**src/rtl/lizwiz_input_pkg.sv**
```systemverilog
// Lizwiz input controller: shared scan codes, bit maps and types.
// Imported by the key decoder and the controller top.
package lizwiz_input_pkg;

  localparam logic [7:0] SC_UP    = 8'h75;
  localparam logic [7:0] SC_DOWN  = 8'h72;
  localparam logic [7:0] SC_LEFT  = 8'h6B;
  localparam logic [7:0] SC_RIGHT = 8'h74;
  localparam logic [7:0] SC_SPACE = 8'h29;
  localparam logic [7:0] SC_CTRL  = 8'h14;
  localparam logic [7:0] SC_F1    = 8'h05;
  localparam logic [7:0] SC_F2    = 8'h06;
  localparam logic [7:0] SC_F3    = 8'h04;
  localparam logic [7:0] SC_REL   = 8'hF0;
  localparam logic [7:0] SC_EXT   = 8'hE0;

  localparam int IN0_UP    = 0;
  localparam int IN0_LEFT  = 1;
  localparam int IN0_RIGHT = 2;
  localparam int IN0_DOWN  = 3;
  localparam int IN0_COIN  = 5;

  localparam int IN1_J2UP    = 0;
  localparam int IN1_J2LEFT  = 1;
  localparam int IN1_J2RIGHT = 2;
  localparam int IN1_J2DOWN  = 3;
  localparam int IN1_FIRE    = 4;
  localparam int IN1_START1  = 5;
  localparam int IN1_START2  = 6;
  localparam int IN1_J2FIRE  = 7;

  localparam int JOY_RIGHT  = 0;
  localparam int JOY_LEFT   = 1;
  localparam int JOY_DOWN   = 2;
  localparam int JOY_UP     = 3;
  localparam int JOY_FIRE   = 4;
  localparam int JOY_START1 = 5;
  localparam int JOY_START2 = 6;

  typedef enum logic [1:0] {
    COIN_IDLE,
    COIN_PULSE,
    COIN_HOLDOFF
  } coin_state_e;

  typedef struct packed {
    logic up;
    logic down;
    logic left;
    logic right;
    logic fire;
    logic f1;
    logic f2;
    logic f3;
  } keys_t;

endpackage

```
**src/rtl/lizwiz_input_ctrl_key_decode.sv**
```systemverilog
// PS/2 event decoder: tracks held state of the game keys.
// o_keys is the state after this cycle's event (next-state view).
module lizwiz_key_decode
  import lizwiz_input_pkg::*;
(
  input  logic        i_clk,
  input  logic        i_reset,
  input  logic [64:0] i_ps2_key,
  output keys_t       o_keys
);

  logic       r_tog;
  keys_t      r_keys;
  keys_t      w_keys;
  logic       w_evt;
  logic       w_press;
  logic       w_ext;
  logic [8:0] w_code;

  assign w_evt = (i_ps2_key[64] != r_tog)
              && (i_ps2_key[63:24] == 40'd0);
  assign w_press = i_ps2_key[15:8] != SC_REL;
  assign w_ext = w_press ? (i_ps2_key[15:8] == SC_EXT)
                         : (i_ps2_key[23:16] == SC_EXT);
  assign w_code = {w_ext, i_ps2_key[7:0]};

  always_comb begin
    w_keys = r_keys;
    if (w_evt) begin
      unique case (1'b1)
        (w_code[7:0] == SC_UP):      w_keys.up    = w_press;
        (w_code[7:0] == SC_DOWN):    w_keys.down  = w_press;
        (w_code[7:0] == SC_LEFT):    w_keys.left  = w_press;
        (w_code[7:0] == SC_RIGHT):   w_keys.right = w_press;
        (w_code == {1'b0, SC_SPACE}),
        (w_code == {1'b0, SC_CTRL}): w_keys.fire  = w_press;
        (w_code == {1'b0, SC_F1}):   w_keys.f1    = w_press;
        (w_code == {1'b0, SC_F2}):   w_keys.f2    = w_press;
        (w_code == {1'b0, SC_F3}):   w_keys.f3    = w_press;
        default:                     w_keys       = r_keys;
      endcase
    end
  end

  // Toggle history follows the input even in reset: no event at release.
  always_ff @(posedge i_clk) begin
    r_tog <= i_ps2_key[64];
    if (i_reset) begin
      r_keys <= '0;
    end else begin
      r_keys <= w_keys;
    end
  end

  assign o_keys = w_keys;

endmodule

```
**src/rtl/lizwiz_input_ctrl.sv**
```systemverilog
// Lizwiz input controller: keyboard/joystick merge, coin pulse FSM,
// active-low IN0/IN1 port registers and coin counter.
module lizwiz_input_ctrl
  import lizwiz_input_pkg::*;
#(
  parameter int COIN_FRAMES    = 4,
  parameter int HOLDOFF_FRAMES = 8
) (
  input  logic        CLK,
  input  logic        RESET,
  input  logic [64:0] PS2_KEY,
  input  logic [15:0] JOY1,
  input  logic [15:0] JOY2,
  input  logic        ROTATE,
  input  logic        VBLANK,
  output logic [7:0]  IN0,
  output logic [7:0]  IN1,
  output logic [7:0]  COIN_COUNT
);

  localparam int MAXF = (COIN_FRAMES > HOLDOFF_FRAMES)
                      ? COIN_FRAMES : HOLDOFF_FRAMES;
  localparam int CW = $clog2(MAXF + 1);

  keys_t         w_keys;
  logic          w_up, w_down, w_left, w_right;
  logic          w_fire, w_start1, w_start2;
  logic          w_src, w_joy_src, w_req, w_frame, w_coin;
  logic [7:0]    w_in0, w_in1;
  logic          r_src, r_vb;
  logic          r_pend, w_pend;
  coin_state_e   r_state, w_state;
  logic [CW-1:0] r_fcnt, w_fcnt;
  logic [7:0]    r_cnt, w_cnt;
  logic [7:0]    r_in0, r_in1;
  logic          w_unused;

  lizwiz_key_decode u_keys (
    .i_clk     (CLK),
    .i_reset   (RESET),
    .i_ps2_key (PS2_KEY),
    .o_keys    (w_keys)
  );

  always_comb begin
    w_up    = w_keys.up    | JOY1[JOY_UP];
    w_down  = w_keys.down  | JOY1[JOY_DOWN];
    w_left  = w_keys.left  | JOY1[JOY_LEFT];
    w_right = w_keys.right | JOY1[JOY_RIGHT];
    if (ROTATE) begin
      w_up    = w_keys.left  | JOY1[JOY_LEFT];
      w_down  = w_keys.right | JOY1[JOY_RIGHT];
      w_left  = w_keys.down  | JOY1[JOY_DOWN];
      w_right = w_keys.up    | JOY1[JOY_UP];
    end
  end

  assign w_fire   = w_keys.fire | JOY1[JOY_FIRE];
  assign w_start1 = w_keys.f1 | JOY1[JOY_START1] | JOY2[JOY_START1];
  assign w_start2 = w_keys.f2 | JOY1[JOY_START2] | JOY2[JOY_START2];
  assign w_src    = w_start1 | w_start2 | w_keys.f3;
  assign w_joy_src = JOY1[JOY_START1] | JOY2[JOY_START1]
                   | JOY1[JOY_START2] | JOY2[JOY_START2];
  assign w_req    = w_src & ~r_src;
  assign w_frame  = VBLANK & ~r_vb;
  assign w_coin   = (r_state == COIN_PULSE);
  assign w_unused = ^{JOY1[15:7], JOY2[15:7]};

  always_comb begin
    w_state = r_state;
    w_fcnt  = r_fcnt;
    w_pend  = r_pend;
    w_cnt   = r_cnt;
    unique case (r_state)
      COIN_IDLE: begin
        if (w_req | r_pend) begin
          w_state = COIN_PULSE;
          w_pend  = 1'b0;
          w_cnt   = r_cnt + 8'd1;
          w_fcnt  = '0;
        end
      end
      COIN_PULSE: begin
        if (w_req) w_pend = 1'b1;
        if (w_frame) begin
          if (r_fcnt == CW'(COIN_FRAMES - 1)) begin
            w_state = COIN_HOLDOFF;
            w_fcnt  = '0;
          end else begin
            w_fcnt = r_fcnt + CW'(1);
          end
        end
      end
      COIN_HOLDOFF: begin
        if (w_req) w_pend = 1'b1;
        if (w_frame) begin
          if (r_fcnt == CW'(HOLDOFF_FRAMES - 1)) begin
            w_state = COIN_IDLE;
          end else begin
            w_fcnt = r_fcnt + CW'(1);
          end
        end
      end
      default: w_state = COIN_IDLE;
    endcase
  end

  always_comb begin
    w_in0 = '0;
    w_in0[IN0_UP]    = w_up;
    w_in0[IN0_LEFT]  = w_left;
    w_in0[IN0_RIGHT] = w_right;
    w_in0[IN0_DOWN]  = w_down;
    w_in0[IN0_COIN]  = w_coin;
    w_in1 = '0;
    w_in1[IN1_J2UP]    = JOY2[JOY_UP];
    w_in1[IN1_J2LEFT]  = JOY2[JOY_LEFT];
    w_in1[IN1_J2RIGHT] = JOY2[JOY_RIGHT];
    w_in1[IN1_J2DOWN]  = JOY2[JOY_DOWN];
    w_in1[IN1_FIRE]    = w_fire;
    w_in1[IN1_START1]  = w_start1;
    w_in1[IN1_START2]  = w_start2;
    w_in1[IN1_J2FIRE]  = JOY2[JOY_FIRE];
  end

  // Edge history loads current levels so held inputs stay quiet.
  always_ff @(posedge CLK) begin
    if (RESET) begin
      r_state <= COIN_IDLE;
      r_fcnt  <= '0;
      r_pend  <= 1'b0;
      r_cnt   <= 8'd0;
      r_in0   <= 8'hFF;
      r_in1   <= 8'hFF;
      r_src   <= w_joy_src;
      r_vb    <= VBLANK;
    end else begin
      r_state <= w_state;
      r_fcnt  <= w_fcnt;
      r_pend  <= w_pend;
      r_cnt   <= w_cnt;
      r_in0   <= ~w_in0;
      r_in1   <= ~w_in1;
      r_src   <= w_src;
      r_vb    <= VBLANK;
    end
  end

  assign IN0        = r_in0;
  assign IN1        = r_in1;
  assign COIN_COUNT = r_cnt;

endmodule

```
**config.mk**
```make
export PLATFORM = ihp-sg13g2
export DESIGN_NAME = lizwiz_input_ctrl
export DESIGN_NICKNAME = d
export VERILOG_FILES = /design/src/rtl/lizwiz_input_pkg.sv /design/src/rtl/lizwiz_input_ctrl_key_decode.sv /design/src/rtl/lizwiz_input_ctrl.sv
export SDC_FILE = /design/constraint.sdc
export NUM_CORES = 1
export LEC_CHECK = 0
export CAP_MARGIN = 0
export CORE_ASPECT_RATIO = 0.9
export CORE_MARGIN = 30
export CORE_UTILIZATION = 33
export DETAILED_ROUTE_END_ITERATION = 10
export DONT_BUFFER_PORTS = 1
export REMOVE_ABC_BUFFERS = 1
export SYNTH_ARGS = -nofsm -noshare
export SYNTH_HDL_FRONTEND = slang
export SYNTH_HIERARCHICAL = 1
export SYNTH_SLANG_ARGS = --single-unit
```
**constraint.sdc**
```tcl
create_clock -name CLK -period 1.9 [get_ports CLK]
set_input_delay 0.095 -clock CLK [delete_from_list [all_inputs] [get_ports CLK]]
set_output_delay 0.095 -clock CLK [all_outputs]
set_load 0.02 [all_outputs]
```
**ihp-sg13g2_excerpts/config.mk**
```make
# Some lines of ihp-sg13g2/config.mk
# A value set with ?= is a default, which the design's own settings replace.
export DONT_USE_CELLS += \
sg13g2_lgcp_1 \
sg13g2_sighold \
sg13g2_slgcp_1 \
sg13g2_dfrbp_2
export CORE_MARGIN ?= 17.5
export PLACE_DENSITY ?= 0.65
export MIN_ROUTING_LAYER    ?= Metal2
export MAX_ROUTING_LAYER    ?= Metal5
```
**ihp-sg13g2_excerpts/tech.lef**
```lef
# Some lines of ihp-sg13g2/lef/sg13g2_tech.lef
LAYER Metal1
  TYPE ROUTING ;
  DIRECTION HORIZONTAL ;
  PITCH 0.42 ;
  WIDTH 0.16 ;
END Metal1
LAYER Metal2
  TYPE ROUTING ;
  DIRECTION VERTICAL ;
  PITCH 0.48 ;
  WIDTH 0.20 ;
END Metal2
LAYER Metal3
  TYPE ROUTING ;
  DIRECTION HORIZONTAL ;
  PITCH 0.42 ;
  WIDTH 0.20 ;
END Metal3
LAYER Metal4
  TYPE ROUTING ;
  DIRECTION VERTICAL ;
  PITCH 0.48 ;
  WIDTH 0.20 ;
END Metal4
LAYER Metal5
  TYPE ROUTING ;
  DIRECTION HORIZONTAL ;
  PITCH 0.42 ;
  WIDTH 0.20 ;
END Metal5
# Some lines of ihp-sg13g2/lef/sg13g2_stdcell.lef
SITE CoreSite
  CLASS CORE ;
  SIZE 0.48 BY 3.78 ;
END CoreSite
```
**ihp-sg13g2_excerpts/setRC.tcl**
```tcl
# Some lines of ihp-sg13g2/setRC.tcl
# Resistance in kohm and capacitance in pF, per um of wire. Final timing uses extracted values instead.
set_layer_rc -layer Metal2 -resistance 2.53519E-03 -capacitance 1.69121E-04
set_layer_rc -layer Metal3 -resistance 1.54329E-03 -capacitance 1.82832E-04
set_layer_rc -layer Metal4 -resistance 6.31424E-04 -capacitance 1.66454E-04
set_layer_rc -layer Metal5 -resistance 6.84051E-04 -capacitance 8.57431E-05
set_wire_rc -signal -resistance 2.07259E-03 -capacitance 1.73072E-04
set_wire_rc -clock -resistance 2.48603E-03 -capacitance 1.44812E-04
```
**ihp-sg13g2_excerpts/cells.lib**
```liberty
/* An excerpt, not the whole library; the values are those that the flow read. It holds, for a
   selection of cell families, the type with the most total area after synthesis of the first run.
   Some cells of the worst setup path after synthesis of the first run are included. Delay tables
   are given for some arcs of that path. Of an arc's conditions, only those that set its delay on
   the path are kept. Everything else is left out. */
/* ihp-sg13g2/lib/sg13g2_stdcell_typ_1p20V_25C.lib */
library (sg13g2_stdcell_typ_1p20V_25C) {
  delay_model : table_lookup;
  capacitive_load_unit (1,pf);
  leakage_power_unit : "1pW";
  time_unit : "1ns";
  voltage_unit : "1V";
  nom_temperature : 25;
  nom_voltage : 1.2;
  operating_conditions (sg13g2_stdcell_typ_1p20V_25C) {
    process : 1;
    temperature : 25;
    voltage : 1.2;
  }
  lu_table_template (TIMING_DELAY_7x7ds1) {
    variable_1 : input_net_transition;
    variable_2 : total_output_net_capacitance;
  }
  cell (sg13g2_a221oi_1) {
    area : 14.5152;
    pin (Y) {
      direction : "output";
      function : "!((A1*A2)+(B1*B2)+C1)";
      max_capacitance : 0.3;
      timing () {
        related_pin : "B2";
        timing_sense : negative_unate;
        timing_type : combinational;
        when : "(A1 * !A2 * B1 * !C1)";
        cell_fall (TIMING_DELAY_7x7ds1) {
          index_1 ("0.0186, 0.0966, 0.174, 0.3294, 0.6408, 1.263, 2.5074");
          index_2 ("0.001, 0.0234, 0.039, 0.0648, 0.108, 0.18, 0.3");
          values ( \
            "0.0498867, 0.144557, 0.208951, 0.315094, 0.492748, 0.787983, 1.27972", \
            "0.0800068, 0.18212, 0.247017, 0.353326, 0.530963, 0.826473, 1.31815", \
            "0.100425, 0.214726, 0.282057, 0.389489, 0.567224, 0.862767, 1.35506", \
            "0.129374, 0.268733, 0.343758, 0.457696, 0.638548, 0.934714, 1.42675", \
            "0.1694, 0.353987, 0.444873, 0.575019, 0.771857, 1.07811, 1.5724", \
            "0.220905, 0.479876, 0.597688, 0.762222, 0.994104, 1.3355, 1.85523", \
            "0.286116, 0.650508, 0.818112, 1.03769, 1.33628, 1.75066, 2.34459" \
          );
        }
      }
    }
    pin (A1) {
      direction : "input";
      capacitance : 0.00296655;
    }
    pin (A2) {
      direction : "input";
      capacitance : 0.00300247;
    }
    pin (B1) {
      direction : "input";
      capacitance : 0.00292453;
    }
    pin (B2) {
      direction : "input";
      capacitance : 0.00302059;
    }
    pin (C1) {
      direction : "input";
      capacitance : 0.0028559;
    }
  }
  cell (sg13g2_dfrbpq_1) {
    area : 48.9888;
    cell_leakage_power : 510.516;
    pin (Q) {
      direction : "output";
      function : "IQ";
      max_capacitance : 0.3;
    }
    pin (CLK) {
      direction : "input";
      capacitance : 0.00276968;
    }
    pin (D) {
      direction : "input";
      capacitance : 0.00141962;
    }
    pin (RESET_B) {
      direction : "input";
      capacitance : 0.00508666;
    }
    ff (IQ,IQN) {
      clear : "RESET_B'";
      clocked_on : "CLK";
      next_state : "D";
    }
  }
  cell (sg13g2_mux2_1) {
    area : 18.144;
    cell_leakage_power : 246.339;
    pin (X) {
      direction : "output";
      function : "(!S*A0)+(S*A1)";
      max_capacitance : 0.3;
      timing () {
        related_pin : "S";
        timing_sense : negative_unate;
        timing_type : combinational;
        when : "(A0 * !A1)";
        cell_fall (TIMING_DELAY_7x7ds1) {
          index_1 ("0.0186, 0.0966, 0.174, 0.3294, 0.6408, 1.263, 2.5074");
          index_2 ("0.001, 0.0234, 0.039, 0.0648, 0.108, 0.18, 0.3");
          values ( \
            "0.138607, 0.204684, 0.240811, 0.299048, 0.395457, 0.555442, 0.821987", \
            "0.171992, 0.237997, 0.274246, 0.332492, 0.428918, 0.58914, 0.855724", \
            "0.193266, 0.259153, 0.295551, 0.353757, 0.450214, 0.610351, 0.876965", \
            "0.223782, 0.289763, 0.326061, 0.384371, 0.480781, 0.640974, 0.90745", \
            "0.268417, 0.334422, 0.370815, 0.429111, 0.525507, 0.685743, 0.952196", \
            "0.330238, 0.396961, 0.433315, 0.491585, 0.588106, 0.748273, 1.01484", \
            "0.412935, 0.481315, 0.517845, 0.576458, 0.672935, 0.833431, 1.0999" \
          );
        }
      }
    }
    pin (A0) {
      direction : "input";
      capacitance : 0.00278055;
    }
    pin (A1) {
      direction : "input";
      capacitance : 0.00288461;
    }
    pin (S) {
      direction : "input";
      capacitance : 0.00505031;
    }
  }
  cell (sg13g2_nand2_1) {
    area : 7.2576;
    cell_leakage_power : 81.2456;
    pin (Y) {
      direction : "output";
      function : "!(A*B)";
      max_capacitance : 0.3;
    }
    pin (A) {
      direction : "input";
      capacitance : 0.00288593;
    }
    pin (B) {
      direction : "input";
      capacitance : 0.00297812;
    }
  }
  cell (sg13g2_nor4_1) {
    area : 10.8864;
    pin (Y) {
      direction : "output";
      function : "!(A+B+C+D)";
      max_capacitance : 0.3;
      timing () {
        related_pin : "A";
        timing_sense : negative_unate;
        timing_type : combinational;
        cell_rise (TIMING_DELAY_7x7ds1) {
          index_1 ("0.0186, 0.0966, 0.174, 0.3294, 0.6408, 1.263, 2.5074");
          index_2 ("0.001, 0.0234, 0.039, 0.0648, 0.108, 0.18, 0.3");
          values ( \
            "0.11587, 0.382602, 0.56597, 0.868755, 1.37557, 2.22015, 3.62772", \
            "0.141161, 0.408673, 0.592505, 0.895954, 1.40331, 2.24826, 3.6561", \
            "0.158012, 0.427982, 0.612178, 0.915749, 1.42368, 2.26837, 3.67606", \
            "0.18102, 0.462158, 0.646941, 0.950795, 1.46273, 2.30383, 3.71338", \
            "0.208862, 0.519243, 0.710474, 1.01744, 1.52613, 2.37165, 3.78028", \
            "0.236476, 0.607658, 0.814623, 1.13724, 1.65633, 2.50466, 3.91235", \
            "0.267911, 0.735866, 0.97832, 1.33281, 1.88841, 2.76148, 4.1777" \
          );
        }
      }
    }
    pin (A) {
      direction : "input";
      capacitance : 0.00298675;
    }
    pin (B) {
      direction : "input";
      capacitance : 0.003003;
    }
    pin (C) {
      direction : "input";
      capacitance : 0.00297233;
    }
    pin (D) {
      direction : "input";
      capacitance : 0.00283259;
    }
  }
}
```
# The excerpt's cells in the synthesized netlist of the first run
[synth_cells_by_type]
columns = ["cell", "count", "total_area_um2"]
rows = [
  ["dfrbpq_1", 39, 1910.6],
  ["nand2_1", 23, 166.9],
  ["mux2_1", 9, 163.3],
  ["nor4_1", 11, 119.8],
  ["a221oi_1", 2, 29.0],
  ["other types (30)", 168, 1691.0],
  ["all cells", 252, 4080.5],
]

# Slew, load and delay along the worst setup path after synthesis of the first run
# Ideal clock, no wire load.
[synth_path_start]
path_type = "input-to-reg"
port_arrival_ns = 0.0950
[synth_path_arcs]
columns = ["cell", "arc", "edges", "input_slew_ns", "output_load_pF", "arc_delay_ns", "out_arrival_ns"]
rows = [
  ["nor4_1", "A to Y", "fall to rise", 0.0000, 0.0031, 0.1351, 0.2301],
  ["nand4_1", "D to Y", "rise to fall", 0.1148, 0.0079, 0.1692, 0.3992],
  ["or4_1", "C to X", "fall to fall", 0.1333, 0.0036, 0.2120, 0.6112],
  ["buf_4", "A to X", "fall to fall", 0.0446, 0.0250, 0.0916, 0.7028],
  ["nor4_2", "C to Y", "fall to rise", 0.0346, 0.0102, 0.1516, 0.8545],
  ["mux2_1", "S to X", "rise to fall", 0.1547, 0.0056, 0.2014, 1.0559],
  ["nor4_1", "D to Y", "fall to rise", 0.0435, 0.0031, 0.1042, 1.1601],
  ["a221oi_1", "B2 to Y", "rise to fall", 0.1167, 0.0090, 0.1231, 1.2832],
  ["buf_4", "A to X", "fall to fall", 0.1025, 0.0316, 0.1233, 1.4065],
  ["o21ai_1", "A1 to Y", "fall to rise", 0.0410, 0.0066, 0.1144, 1.5209],
  ["nand4_1", "D to Y", "rise to fall", 0.1056, 0.0031, 0.1280, 1.6490],
  ["o21ai_1", "B1 to Y", "fall to rise", 0.0905, 0.0014, 0.0499, 1.6988],
]
[synth_capture]
arrival_time_ns = 1.6988
t_required_ns = 1.7729
setup_slack_ns = 0.0740

==> results of run 1 <==
-- area by class of cell --
class                           instances  area (um2)  area share [%]
Tie cell                               42       304.8           6.354
Clock inverter                          1       5.443          0.1135
Clock buffer                            9       130.6           2.723
Timing Repair Buffer                   36       373.8           7.791
Sequential cell                        39        1911           39.83
Inverter                                9       48.99           1.021
Multi-Input combinational cell        192        2023           42.17
-- cells by family after synthesis --
family,Yosys count
buffers and inverters,19
muxes,9
AOI/OAI and AO/OA,38
and+or+nand+nor,134
DFF,39
xor gates and xnor gates,11
other,2
-- state kept, by name, indices dropped and copies added (netlist names) --
register       cells
r_src              1
r_state            2
r_fcnt             4
r_pend             1
IN0                5
r_vb               1
u_keys/r_keys      8
COIN_COUNT         8
u_keys/r_tog       1
IN1                8
-- timing repair --
action | 4_1_cts | 5_1_grt
pin swaps | 8 | 10
resized for setup | 1 | 1
hold endpoints to repair | 27 | 15
cloned | 0 | 0
setup buffers | 4 | 5
endpoints found under the setup margin | 7 | 13
-- report_power, final --
| part | switching, mW | internal [mW] | total, mW |
|---|---|---|---|
| sequential | 0.0165 | 1.10 | 1.12 |
| clock | 0.185 | 0.175 | 0.360 |
| combinational | 0.0388 | 0.0325 | 0.0713 |
| total | 0.240 | 1.31 | 1.55 |
-- layer usage --
layer   track usage (%)  up-vias
Metal3            7.252       42
Metal2            11.39      873
Metal4           0.2021        0
Metal1                -     1040
Metal5                0        -
-- worst min-delay path by stage --
stage                start                     end  cells after the start
floorplan           VBLANK            r_vb$_DFF_P_                      0
CTS                  RESET  r_fcnt[2]$_SDFFE_PP0P_                      1
global placement    VBLANK            r_vb$_DFF_P_                      0
detailed placement  VBLANK            r_vb$_DFF_P_                      0
finish               RESET  r_fcnt[2]$_SDFFE_PP0P_                      1
global route         RESET  r_fcnt[2]$_SDFFE_PP0P_                      1
-- worst reg2reg max path: stages, from the launching register on --
cell	delay, ns
dfrbpq_1	0.18
xor2_1	0.11
nand3_1	0.10
or4_1	0.22
buf_1	0.11
nor3_2	0.11
mux2_1	0.20
nor4_2	0.15
a221oi_1	0.14
buf_2	0.12
a21oi_2	0.15
or4_1	0.14
a21oi_1	0.05
-- cells in the mapped netlist, drive strengths merged, types with 3 or more instances --
cell type / n
nand3b: 3
and2: 4
nor4: 16
o21ai: 18
nor2b: 12
dfrbpq: 39
inv: 9
nor2: 22
nand2b: 3
a21oi: 15
xor2: 9
nand2: 24
nand4: 10
or2: 5
or3: 3
nand3: 11
mux2: 9
buf: 10
or4: 6
nor3: 12
-- stage by stage --
stage                     area (um2)  util (%)
after global routing            4797     40.30
final                           4797     40.30
after detailed placement        4387     36.85
after floorplan                 4277         -
after global placement          4387     36.85
after CTS                       4759     39.98
==> impl_summary.txt, run 1 <==
----------------------------------------------------
[Finish]
  Layout Area Growth over Synthesis ... 17.56%
  Top library cells by usage in the layout, fill and taps aside ... tiehi, dfrbpq_1, nand2_1, nor2_1, buf_1
  Non-filler cells in the finished layout ... 328
  Nets ... 430
  Leading cell type in the layout, fill and taps excluded ... tiehi
  Fraction of final layout cells sized beyond drive strength 1 ... 7.012%
  Count of fill cells added during filler insertion ... 741
  Final antenna diode count ... 0

[Routing]
  Routed wl Metal4 ... 281 um
  Average routed wire per standard cell ... 30.20 um
  DRT Pass-1 Iters ... 4
  Detailed-routing wirelength on Metal2 ... 5.151 mm
  Metal3 wire len ... 4.471 mm
  Post-route DRC ... 0
  Iteration-0 DRC count of the detailed router ... 135
  Via count of the routed design ... 1955
  Final ANT Viol Nets ... 0
  Uppermost layer routed ... Metal4
  Detailed-route vias per instance ... 5.960
  Final Routed Wirelength ... 9.904 mm

[Global routing]
  GRT overflow ... 0
  Maximum number of pins on one net before global-route repair ... 30
  Total track usage ... 4.583%
  Antenna violations before repair ... 0
  Via count of the first global-routing pass ... 1999
  Global-route wire length before repair ... 14.34 mm

[Yosys]
  Number of distinct standard cells referenced by the synthesized netlist ... 35
  Biggest area consumer among synthesized cells ... dfrbpq_1
  Syn. warnings ... 4
  Compound-cell area share of the yosys netlist ... 9.070%
  Avg Cell Area, Syn ... 16.19 um2
  Seq/Total Area, Yosys ... 46.82%
  Proportion of synthesized area in mux cells ... 4.002%
  Synthesized-area fraction occupied by xor and xnor cells ... 3.913%
  Simple logic cell fraction of the synthesized area ... 32.33%
  Most used DFF post-synth ... dfrbpq_1
  Top post-synthesis cells by area ... dfrbpq_1, nand2_1, mux2_1
  Main combinational cell family by area after synthesis ... simple AND/OR/NAND/NOR gates
  Top-area cell type share of the netlist area ... 46.82%
  Number of flip-flops and latches in the synthesized netlist ... 39
  Count of mapped cells out of synthesis ... 252
  Cell area after synthesis ... 4081 um2

[Power and ir drop]
  Largest vdd supply drop ... 0.003801 V
  Total power divided by cell area ... 323.6 nW/um2
  Overall power ... 1.552 mW
  Leakage ... 460.2 nW

[Critical path]
  Depth of the worst register-to-register path ... 12
  Worst setup path endpoint ... r_fcnt[0]$_SDFFE_PP0P_
  Buffer and inverter count on the worst path ... 2
  Data arrival time of the critical path ... 2.00 ns
  Critical path depth ... 12
  Endpoint required time on the critical path ... 2.00 ns
  Kind of launch point of the worst setup path ... register
  Reg2Reg Capture Point ... r_fcnt[0]$_SDFFE_PP0P_
  Critical setup path kind ... reg -> reg
  CP most frequent cell ... or4_1
  Highest-delay cell along the critical path ... or4_1
  Max stage delay on crit path ... 0.22 ns
  CP cell instances ... xor2_1 > nand3_1 > or4_1 > buf_1 > nor3_2 > mux2_1 > nor4_2 > a221oi_1 > buf_2 > a21oi_2 > or4_1 > a21oi_1
  Critical path fanouts, max ... 7
  Critical path endpoint category ... register
  Start point of the critical path ... u_keys/r_tog$_DFF_P_
  Top Family by Delay on Critical Path ... simple AND/OR/NAND/NOR gates
  Slack of the worst reg-to-reg path ... -0.003 ns
  Source of the worst register-to-register timing path ... u_keys/r_tog$_DFF_P_

[Clocking]
  Maximum clock path buffer count ... 2
  Number of buffers inserted during clock tree synthesis ... 9
  Total number of clock tree sinks ... 39
  Clock input transition at the sequential cells of the worst setup and hold paths ... 0.04 ns
  CTS H-Tree Depth ... 3
  Hold_buf cts ... 12
  Clock tree from TritonCTS ... done
  Worst-skew pair later-pin latency ... 0.23 ns
  Root buffer selected by CTS ... buf_4

[Flow run]
  Number of max-cap violations ... 0

[Placement]
  Total placed cells including tap cells ... 297
  IO buf count ... 0
  Final weighted congestion in routability-driven placement ... 0.5791
  Half-perimeter wire length after placement ... 8.227 mm
  Pre-CTS WS ... -0.1403 ns

[STA]
  Worst Tran Pin Value ... 0.2186 ns
  Post-route worst hold slack ... -0.07781 ns
  Final clock period utilization by the worst path ... 100.2%
  Final worst-path setup slack ... -0.002862 ns
  Pins over their fanout limit ... 0
  Final hold violation count ... 17
  Setup clock skew after layout ... 0.006656 ns
  Final Setup Violations ... 1
  Fmax achieved ... 525.5 MHz
  Max-slew violation total from the final report ... 0
  Setup repair after global routing missed its margin ... yes
  Slew HR ... 91.28%
  Total Neg Setup Slack ... -0.002862 ns
  Min cycle time layout ... 1.903 ns

[Status]
  Failing checks ... negative hold slack, negative setup slack
  Run status ... finished, violations left

[Die]
  Height of the die ... 165.5 um
  Core Region ... 11900 um2
  I/O pin count ... 125
  Row cnt ... 27
  Tap Cells ... 0
  Die boundary width ... 177.2 um
  Die Outline Area ... 29330 um2
  Starting density of the core ... 34.28%

[Min path]
  Path category of the worst min-delay check ... in -> reg

----------------------------------------------------
Power figures use the tool's default switching activity.
==> run 2: changes to the inputs <==
--- a/config.mk
+++ b/config.mk
@@ -6,7 +6,6 @@
 export NUM_CORES = 1
 export LEC_CHECK = 0
 export CAP_MARGIN = 0
-export CORE_ASPECT_RATIO = 0.9
 export CORE_MARGIN = 30
 export CORE_UTILIZATION = 33
 export DETAILED_ROUTE_END_ITERATION = 10
==> constraint.sdc (replaced) <==
create_clock -name CLK -period 1.64 [get_ports CLK]
set_input_delay 0.082 -clock CLK [delete_from_list [all_inputs] [get_ports CLK]]
set_output_delay 0.082 -clock CLK [all_outputs]
set_load 0.02 [all_outputs]
==> impl_summary.txt, run 2 (synthesized netlist as in run 1, its figures left out) <==
----------------------------------------------------
[Critical path]
  Critical path fanouts, max ... 4
  Critical path endpoint category ... register
  Endpoint required time on the critical path ... 1.74 ns
  Kind of launch point of the worst setup path ... register
  Data arrival time of the critical path ... 1.98 ns
  Critical setup path kind ... reg -> reg

[Global routing]
  GRT overflow ... 0
  Maximum number of pins on one net before global-route repair ... 30
  Via count of the first global-routing pass ... 2120
  Total track usage ... 4.706%
  Global-route wire length before repair ... 14.77 mm
  Antenna violations before repair ... 0

[Die]
  Die boundary width ... 171.2 um
  Core Region ... 12150 um2
  I/O pin count ... 125
  Die Outline Area ... 29310 um2
  Starting density of the core ... 33.57%
  Row cnt ... 29
  Tap Cells ... 0
  Height of the die ... 171.2 um

[Routing]
  Detailed-route vias per instance ... 5.846
  Iteration-0 DRC count of the detailed router ... 90
  Metal3 wire len ... 4.866 mm
  Post-route DRC ... 0
  Final ANT Viol Nets ... 0
  Detailed-routing wirelength on Metal2 ... 4.960 mm
  Routed wl Metal4 ... 166 um
  Via count of the routed design ... 1970
  Final Routed Wirelength ... 9.993 mm
  Average routed wire per standard cell ... 29.65 um
  DRT Pass-1 Iters ... 4

[Placement]
  Final weighted congestion in routability-driven placement ... 0.6354
  Cell area reported after detailed placement ... 4427 um2
  IO buf count ... 0
  Half-perimeter wire length after placement ... 8.160 mm
  Pre-CTS WS ... -0.3440 ns

[Clocking]
  Maximum clock path buffer count ... 2
  Clock tree from TritonCTS ... done
  Clock input transition at the sequential cells of the worst setup and hold paths ... 0.04 ns
  Root buffer selected by CTS ... buf_4
  CTS H-Tree Depth ... 3
  Number of buffers inserted during clock tree synthesis ... 9
  Worst-skew pair later-pin latency ... 0.23 ns
  Total number of clock tree sinks ... 39

[STA]
  Setup clock skew after layout ... 0.006703 ns
  Post-route worst hold slack ... -0.08762 ns
  Setup repair after global routing missed its margin ... yes
  Pins over their fanout limit ... 0
  Fmax achieved ... 531.9 MHz
  Final Setup Violations ... 14
  Final hold violation count ... 20
  Final worst-path setup slack ... -0.2399 ns
  Slew HR ... 91.48%
  Max-slew violation total from the final report ... 0
  Min cycle time layout ... 1.880 ns
  Final clock period utilization by the worst path ... 114.6%
  Worst Tran Pin Value ... 0.2137 ns

[Power and ir drop]
  Total power divided by cell area ... 366.4 nW/um2
  Largest vdd supply drop ... 0.003195 V
  Leakage ... 467.5 nW

[Finish]
  Top library cells by usage in the layout, fill and taps aside ... tiehi, dfrbpq_1, buf_1, nand2_1, nor2_1
  Layout Area Growth over Synthesis ... 21.34%
  Fraction of final layout cells sized beyond drive strength 1 ... 10.39%
  Final design instance area without fill ... 4952 um2
  Final antenna diode count ... 0
  Leading cell type in the layout, fill and taps excluded ... tiehi
  Nets ... 439
  Fin util ... 40.74%

[Min path]
  Path category of the worst min-delay check ... in -> reg

[Flow run]
  Number of max-cap violations ... 0

[Status]
  Run status ... finished, violations left
  Failing checks ... negative hold slack, negative setup slack

----------------------------------------------------
[run 2: cell type report]
type                    count  area [um2]
clock buffers               9       130.6
clock inverters             1       5.443
fillers                   765        7203
inverters                   9       48.99
multi-input cells         192        2068
flip-flops and latches     39        1911
tie cells                  42       304.8
repair buffers             45       482.6
[run 2: stage by stage]
step,cells,total power [mW],TNS (ns)
after floorplan,282,1.363,-4.480
after global placement,302,1.380,-2.837
after detailed placement,302,1.382,-3.605
after CTS,340,1.830,-3.812
after global routing,337,1.883,-4.426
final,337,1.814,-2.392
[run 2: path summary, 6_finish.rpt]
path / slack (ns) / depth (start not counted) / to / from
worst max-delay path: -0.24 / 12 / r_fcnt[0]$_SDFFE_PP0P_ / u_keys/r_tog$_DFF_P_
worst min-delay path: -0.09 / 1 / r_fcnt[3]$_SDFFE_PP0P_ / RESET
worst max register to register: -0.24 / 12 / r_fcnt[0]$_SDFFE_PP0P_ / u_keys/r_tog$_DFF_P_
worst min register to register: 0.31 / 2 / u_keys/r_keys[6]$_SDFF_PP0_ / u_keys/r_keys[6]$_SDFF_PP0_
[run 2: power by group]
part           switching, mW  internal (mW)
clock                  0.212          0.203
combinational         0.0494         0.0505
sequential            0.0193           1.28
total                  0.281           1.53
[run 2: routing by layer]
layer | up-vias | track usage [%] | part of all wire, %
Metal1 | 1058 | - | -
Metal4 | 0 | 0 | 1.7
Metal2 | 877 | 11.24 | 50
Metal3 | 35 | 7.932 | 49
Metal5 | - | 0 | 0
[run 2: critical path, cell delays in order, from the launching register on]
cell and delay [ns]:
dfrbpq_1 0.18, xor2_1 0.12, nand3_1 0.11, or4_1 0.25, nor4_2 0.17, mux2_1 0.16, nor4_2 0.04, a221oi_1 0.16
buf_2 0.14, a21oi_2 0.05, buf_1 0.10, or4_1 0.20, a21oi_2 0.06
[run 2: repair_timing]
action,4_1_cts,5_1_grt
gates resized for setup,6,7
pin swaps,17,12
hold buffers,10,3
endpoints found under the setup margin,14,24
setup buffers,18,3
endpoints found under the hold margin,30,21
==> run 3: changes to the inputs <==
--- a/config.mk
+++ b/config.mk
@@ -13,5 +13,4 @@
 export REMOVE_ABC_BUFFERS = 1
 export SYNTH_ARGS = -nofsm -noshare
 export SYNTH_HDL_FRONTEND = slang
-export SYNTH_HIERARCHICAL = 1
 export SYNTH_SLANG_ARGS = --single-unit
==> impl_summary.txt, run 3 <==
----------------------------------------------------
[Routing]
  Detailed-route vias per instance ... 5.625
  Average routed wire per standard cell ... 29.19 um
  Iteration-0 DRC count of the detailed router ... 57
  Metal3 wire len ... 5.136 mm
  Final Routed Wirelength ... 9.894 mm
  Final ANT Viol Nets ... 0
  Routed wl Metal4 ... 72 um
  Detailed-routing wirelength on Metal2 ... 4.685 mm
  Post-route DRC ... 0
  DRT Pass-1 Iters ... 4
  Via count of the routed design ... 1907

[Global routing]
  Total track usage ... 4.605%
  Global-route wire length before repair ... 14.29 mm
  Antenna violations before repair ... 0
  GRT overflow ... 0
  Maximum number of pins on one net before global-route repair ... 14
  Via count of the first global-routing pass ... 2009

[Critical path]
  Highest-delay cell along the critical path ... dfrbpq_1
  Top Family by Delay on Critical Path ... compound AO/OA/AOI/OAI gates
  Critical path fanouts, max ... 8
  Endpoint required time on the critical path ... 1.73 ns
  Max stage delay on crit path ... 0.19 ns
  Critical path depth ... 12
  Critical path endpoint category ... register
  CP cell instances ... xor2_1 > nand4_1 > buf_1 > or4_1 > buf_2 > o21ai_1 > nand3_1 > o21ai_1 > buf_8 > buf_8 > o21ai_1 > a21oi_1
  Buffer and inverter count on the worst path ... 4
  Kind of launch point of the worst setup path ... register
  Depth of the worst register-to-register path ... 12
  Data arrival time of the critical path ... 1.70 ns
  CP most frequent cell ... o21ai_1
  Critical setup path kind ... reg -> reg

[Yosys]
  Count of mapped cells out of synthesis ... 256
  Top-area cell type share of the netlist area ... 47.26%
  Avg Cell Area, Syn ... 15.79 um2
  Number of flip-flops and latches in the synthesized netlist ... 39
  Number of distinct standard cells referenced by the synthesized netlist ... 30
  Most frequent cell after synthesis ... dfrbpq_1
  Seq/Total Area, Yosys ... 47.26%
  Top cells by instance count after synthesis ... dfrbpq_1, nor2_1, nand2_1, o21ai_1, inv_1
  Most used DFF post-synth ... dfrbpq_1
  Top post-synthesis cells by area ... dfrbpq_1, nor4_2, o21ai_1
  Biggest area consumer among synthesized cells ... dfrbpq_1
  Syn. warnings ... 1
  Cell area after synthesis ... 4042 um2

[STA]
  Pins over their fanout limit ... 0
  Min cycle time layout ... 1.606 ns
  Setup clock skew after layout ... 0.004499 ns
  Final clock period utilization by the worst path ... 97.93%
  Post-route worst hold slack ... 0.01299 ns
  Worst Tran Pin Value ... 0.2828 ns
  Final Setup Violations ... 0
  Slew HR ... 88.72%
  Fmax achieved ... 622.6 MHz
  Final hold violation count ... 0
  Final worst-path setup slack ... 0.03390 ns
  Setup repair after global routing missed its margin ... yes
  Max-slew violation total from the final report ... 0

[Power and ir drop]
  Largest vdd supply drop ... 0.003577 V
  Total power divided by cell area ... 371.4 nW/um2
  Leakage ... 470.5 nW

[Die]
  Row cnt ... 29
  Height of the die ... 170.7 um
  Die Outline Area ... 29130 um2
  Core Region ... 12100 um2
  Starting density of the core ... 33.40%
  Die boundary width ... 170.7 um
  Tap Cells ... 0
  I/O pin count ... 125

[Clocking]
  Clock tree from TritonCTS ... done
  Maximum clock path buffer count ... 2
  Total number of clock tree sinks ... 39
  Root buffer selected by CTS ... buf_4
  Worst-skew pair later-pin latency ... 0.22 ns
  CTS H-Tree Depth ... 3
  Clock input transition at the sequential cells of the worst setup and hold paths ... 0.04 ns
  Number of buffers inserted during clock tree synthesis ... 9

[Placement]
  Final weighted congestion in routability-driven placement ... 0.6670
  Cell area reported after detailed placement ... 4443 um2
  IO buf count ... 0
  Total placed cells including tap cells ... 309
  Half-perimeter wire length after placement ... 8.119 mm
  Pre-CTS WS ... -0.01686 ns

[Finish]
  Final design instance area without fill ... 4872 um2
  Leading cell type in the layout, fill and taps excluded ... tiehi
  Final antenna diode count ... 0
  Count of fill cells added during filler insertion ... 757
  Fraction of final layout cells sized beyond drive strength 1 ... 10.03%
  Layout Area Growth over Synthesis ... 20.51%
  Top library cells by usage in the layout, fill and taps aside ... tiehi, dfrbpq_1, nor2_1, nand2_1, buf_1
  Nets ... 441
  Fin util ... 40.25%
  Non-filler cells in the finished layout ... 339

[Min path]
  Number of cells traversed by the worst hold path ... 2
  Path category of the worst min-delay check ... in -> reg

[Flow run]
  Number of max-cap violations ... 0

[Status]
  Run status ... finished clean

----------------------------------------------------
==> run 3: cell count changes in the layout (fill, tap and decap cells not counted), sizes merged, moves of 4 or more <==
cell,delta
nand3,-4
inv,+8
a22oi,+4
nor2b,-6
nand2b,+5
and2,+9
xor2,-8
buf,-4
==> run 3: area by class of cell <==
cell class	instances	area [um2]	share of cell area, %
tie cells	42	304.8	6.257
clock inverters	1	5.443	0.1117
flip-flops and latches	39	1911	39.22
inverters	17	92.53	1.899
multi-input cells	191	1990	40.86
repair buffers	40	437.3	8.976
clock buffers	9	130.6	2.682
==> run 3: path summary, 6_finish.rpt <==
| path | startpoint | end | slack [ns] |
|---|---|---|---|
| worst min-delay path | ROTATE | IN0[1]$_SDFF_PP1_ | 0.01 |
| worst max register to register | u_keys.r_tog$_DFF_P_ | COIN_COUNT[4]$_SDFFE_PP0P_ | 0.03 |
| worst min register to register | u_keys.r_keys[0]$_SDFF_PP0_ | u_keys.r_keys[0]$_SDFF_PP0_ | 0.30 |
| worst max-delay path | u_keys.r_tog$_DFF_P_ | COIN_COUNT[4]$_SDFFE_PP0P_ | 0.03 |
==> run 3: worst reg2reg max path: stages, from the launching register on <==
cell and delay [ns]:
dfrbpq_1 0.19, xor2_1 0.10, nand4_1 0.11, buf_1 0.10, or4_1 0.18, buf_2 0.09, o21ai_1 0.12, nand3_1 0.10
o21ai_1 0.15, buf_8 0.12, buf_8 0.07, o21ai_1 0.08, a21oi_1 0.09
==> run 3: layer usage <==
metal   global-route usage (%)  vias to the layer above  part of all wire, %
Metal1                       -                     1063                    -
Metal4                       0                        0                 0.73
Metal3                   8.760                       20                   52
Metal5                       0                        -                    0
Metal2                   9.710                      824                   47
==> run 3: report_power, final <==
part	switching [mW]	internal (mW)
sequential	0.0186	1.28
clock	0.208	0.203
combinational	0.0527	0.0460
==> run 3: what timing repair did <==
item	in CTS	in global routing
setup endpoints to repair	4	17
gates cloned	0	0
resized for setup	0	7
hold buffers	11	1
pin swaps	0	11
hold endpoints to repair	20	1
setup buffers	1	5
==> run 3: metrics by stage <==
stage / TNS, ns / power, mW
floorplan: -0.5995 / 1.366
global placement: 0 / 1.386
detailed placement: -0.01686 / 1.388
CTS: 0 / 1.827
global route: -0.7591 / 1.881
finish: 0 / 1.809
==> run 3: cell families after synthesis <==
family          Yosys count  synth area share [%]
simple gates            138                 33.75
compound gates           43                 10.36
mux                       8                 3.591
flops                    39                 47.26
buf+inv                  25                 4.129
other cells               1                0.1795
xor+xnor                  2                0.7182
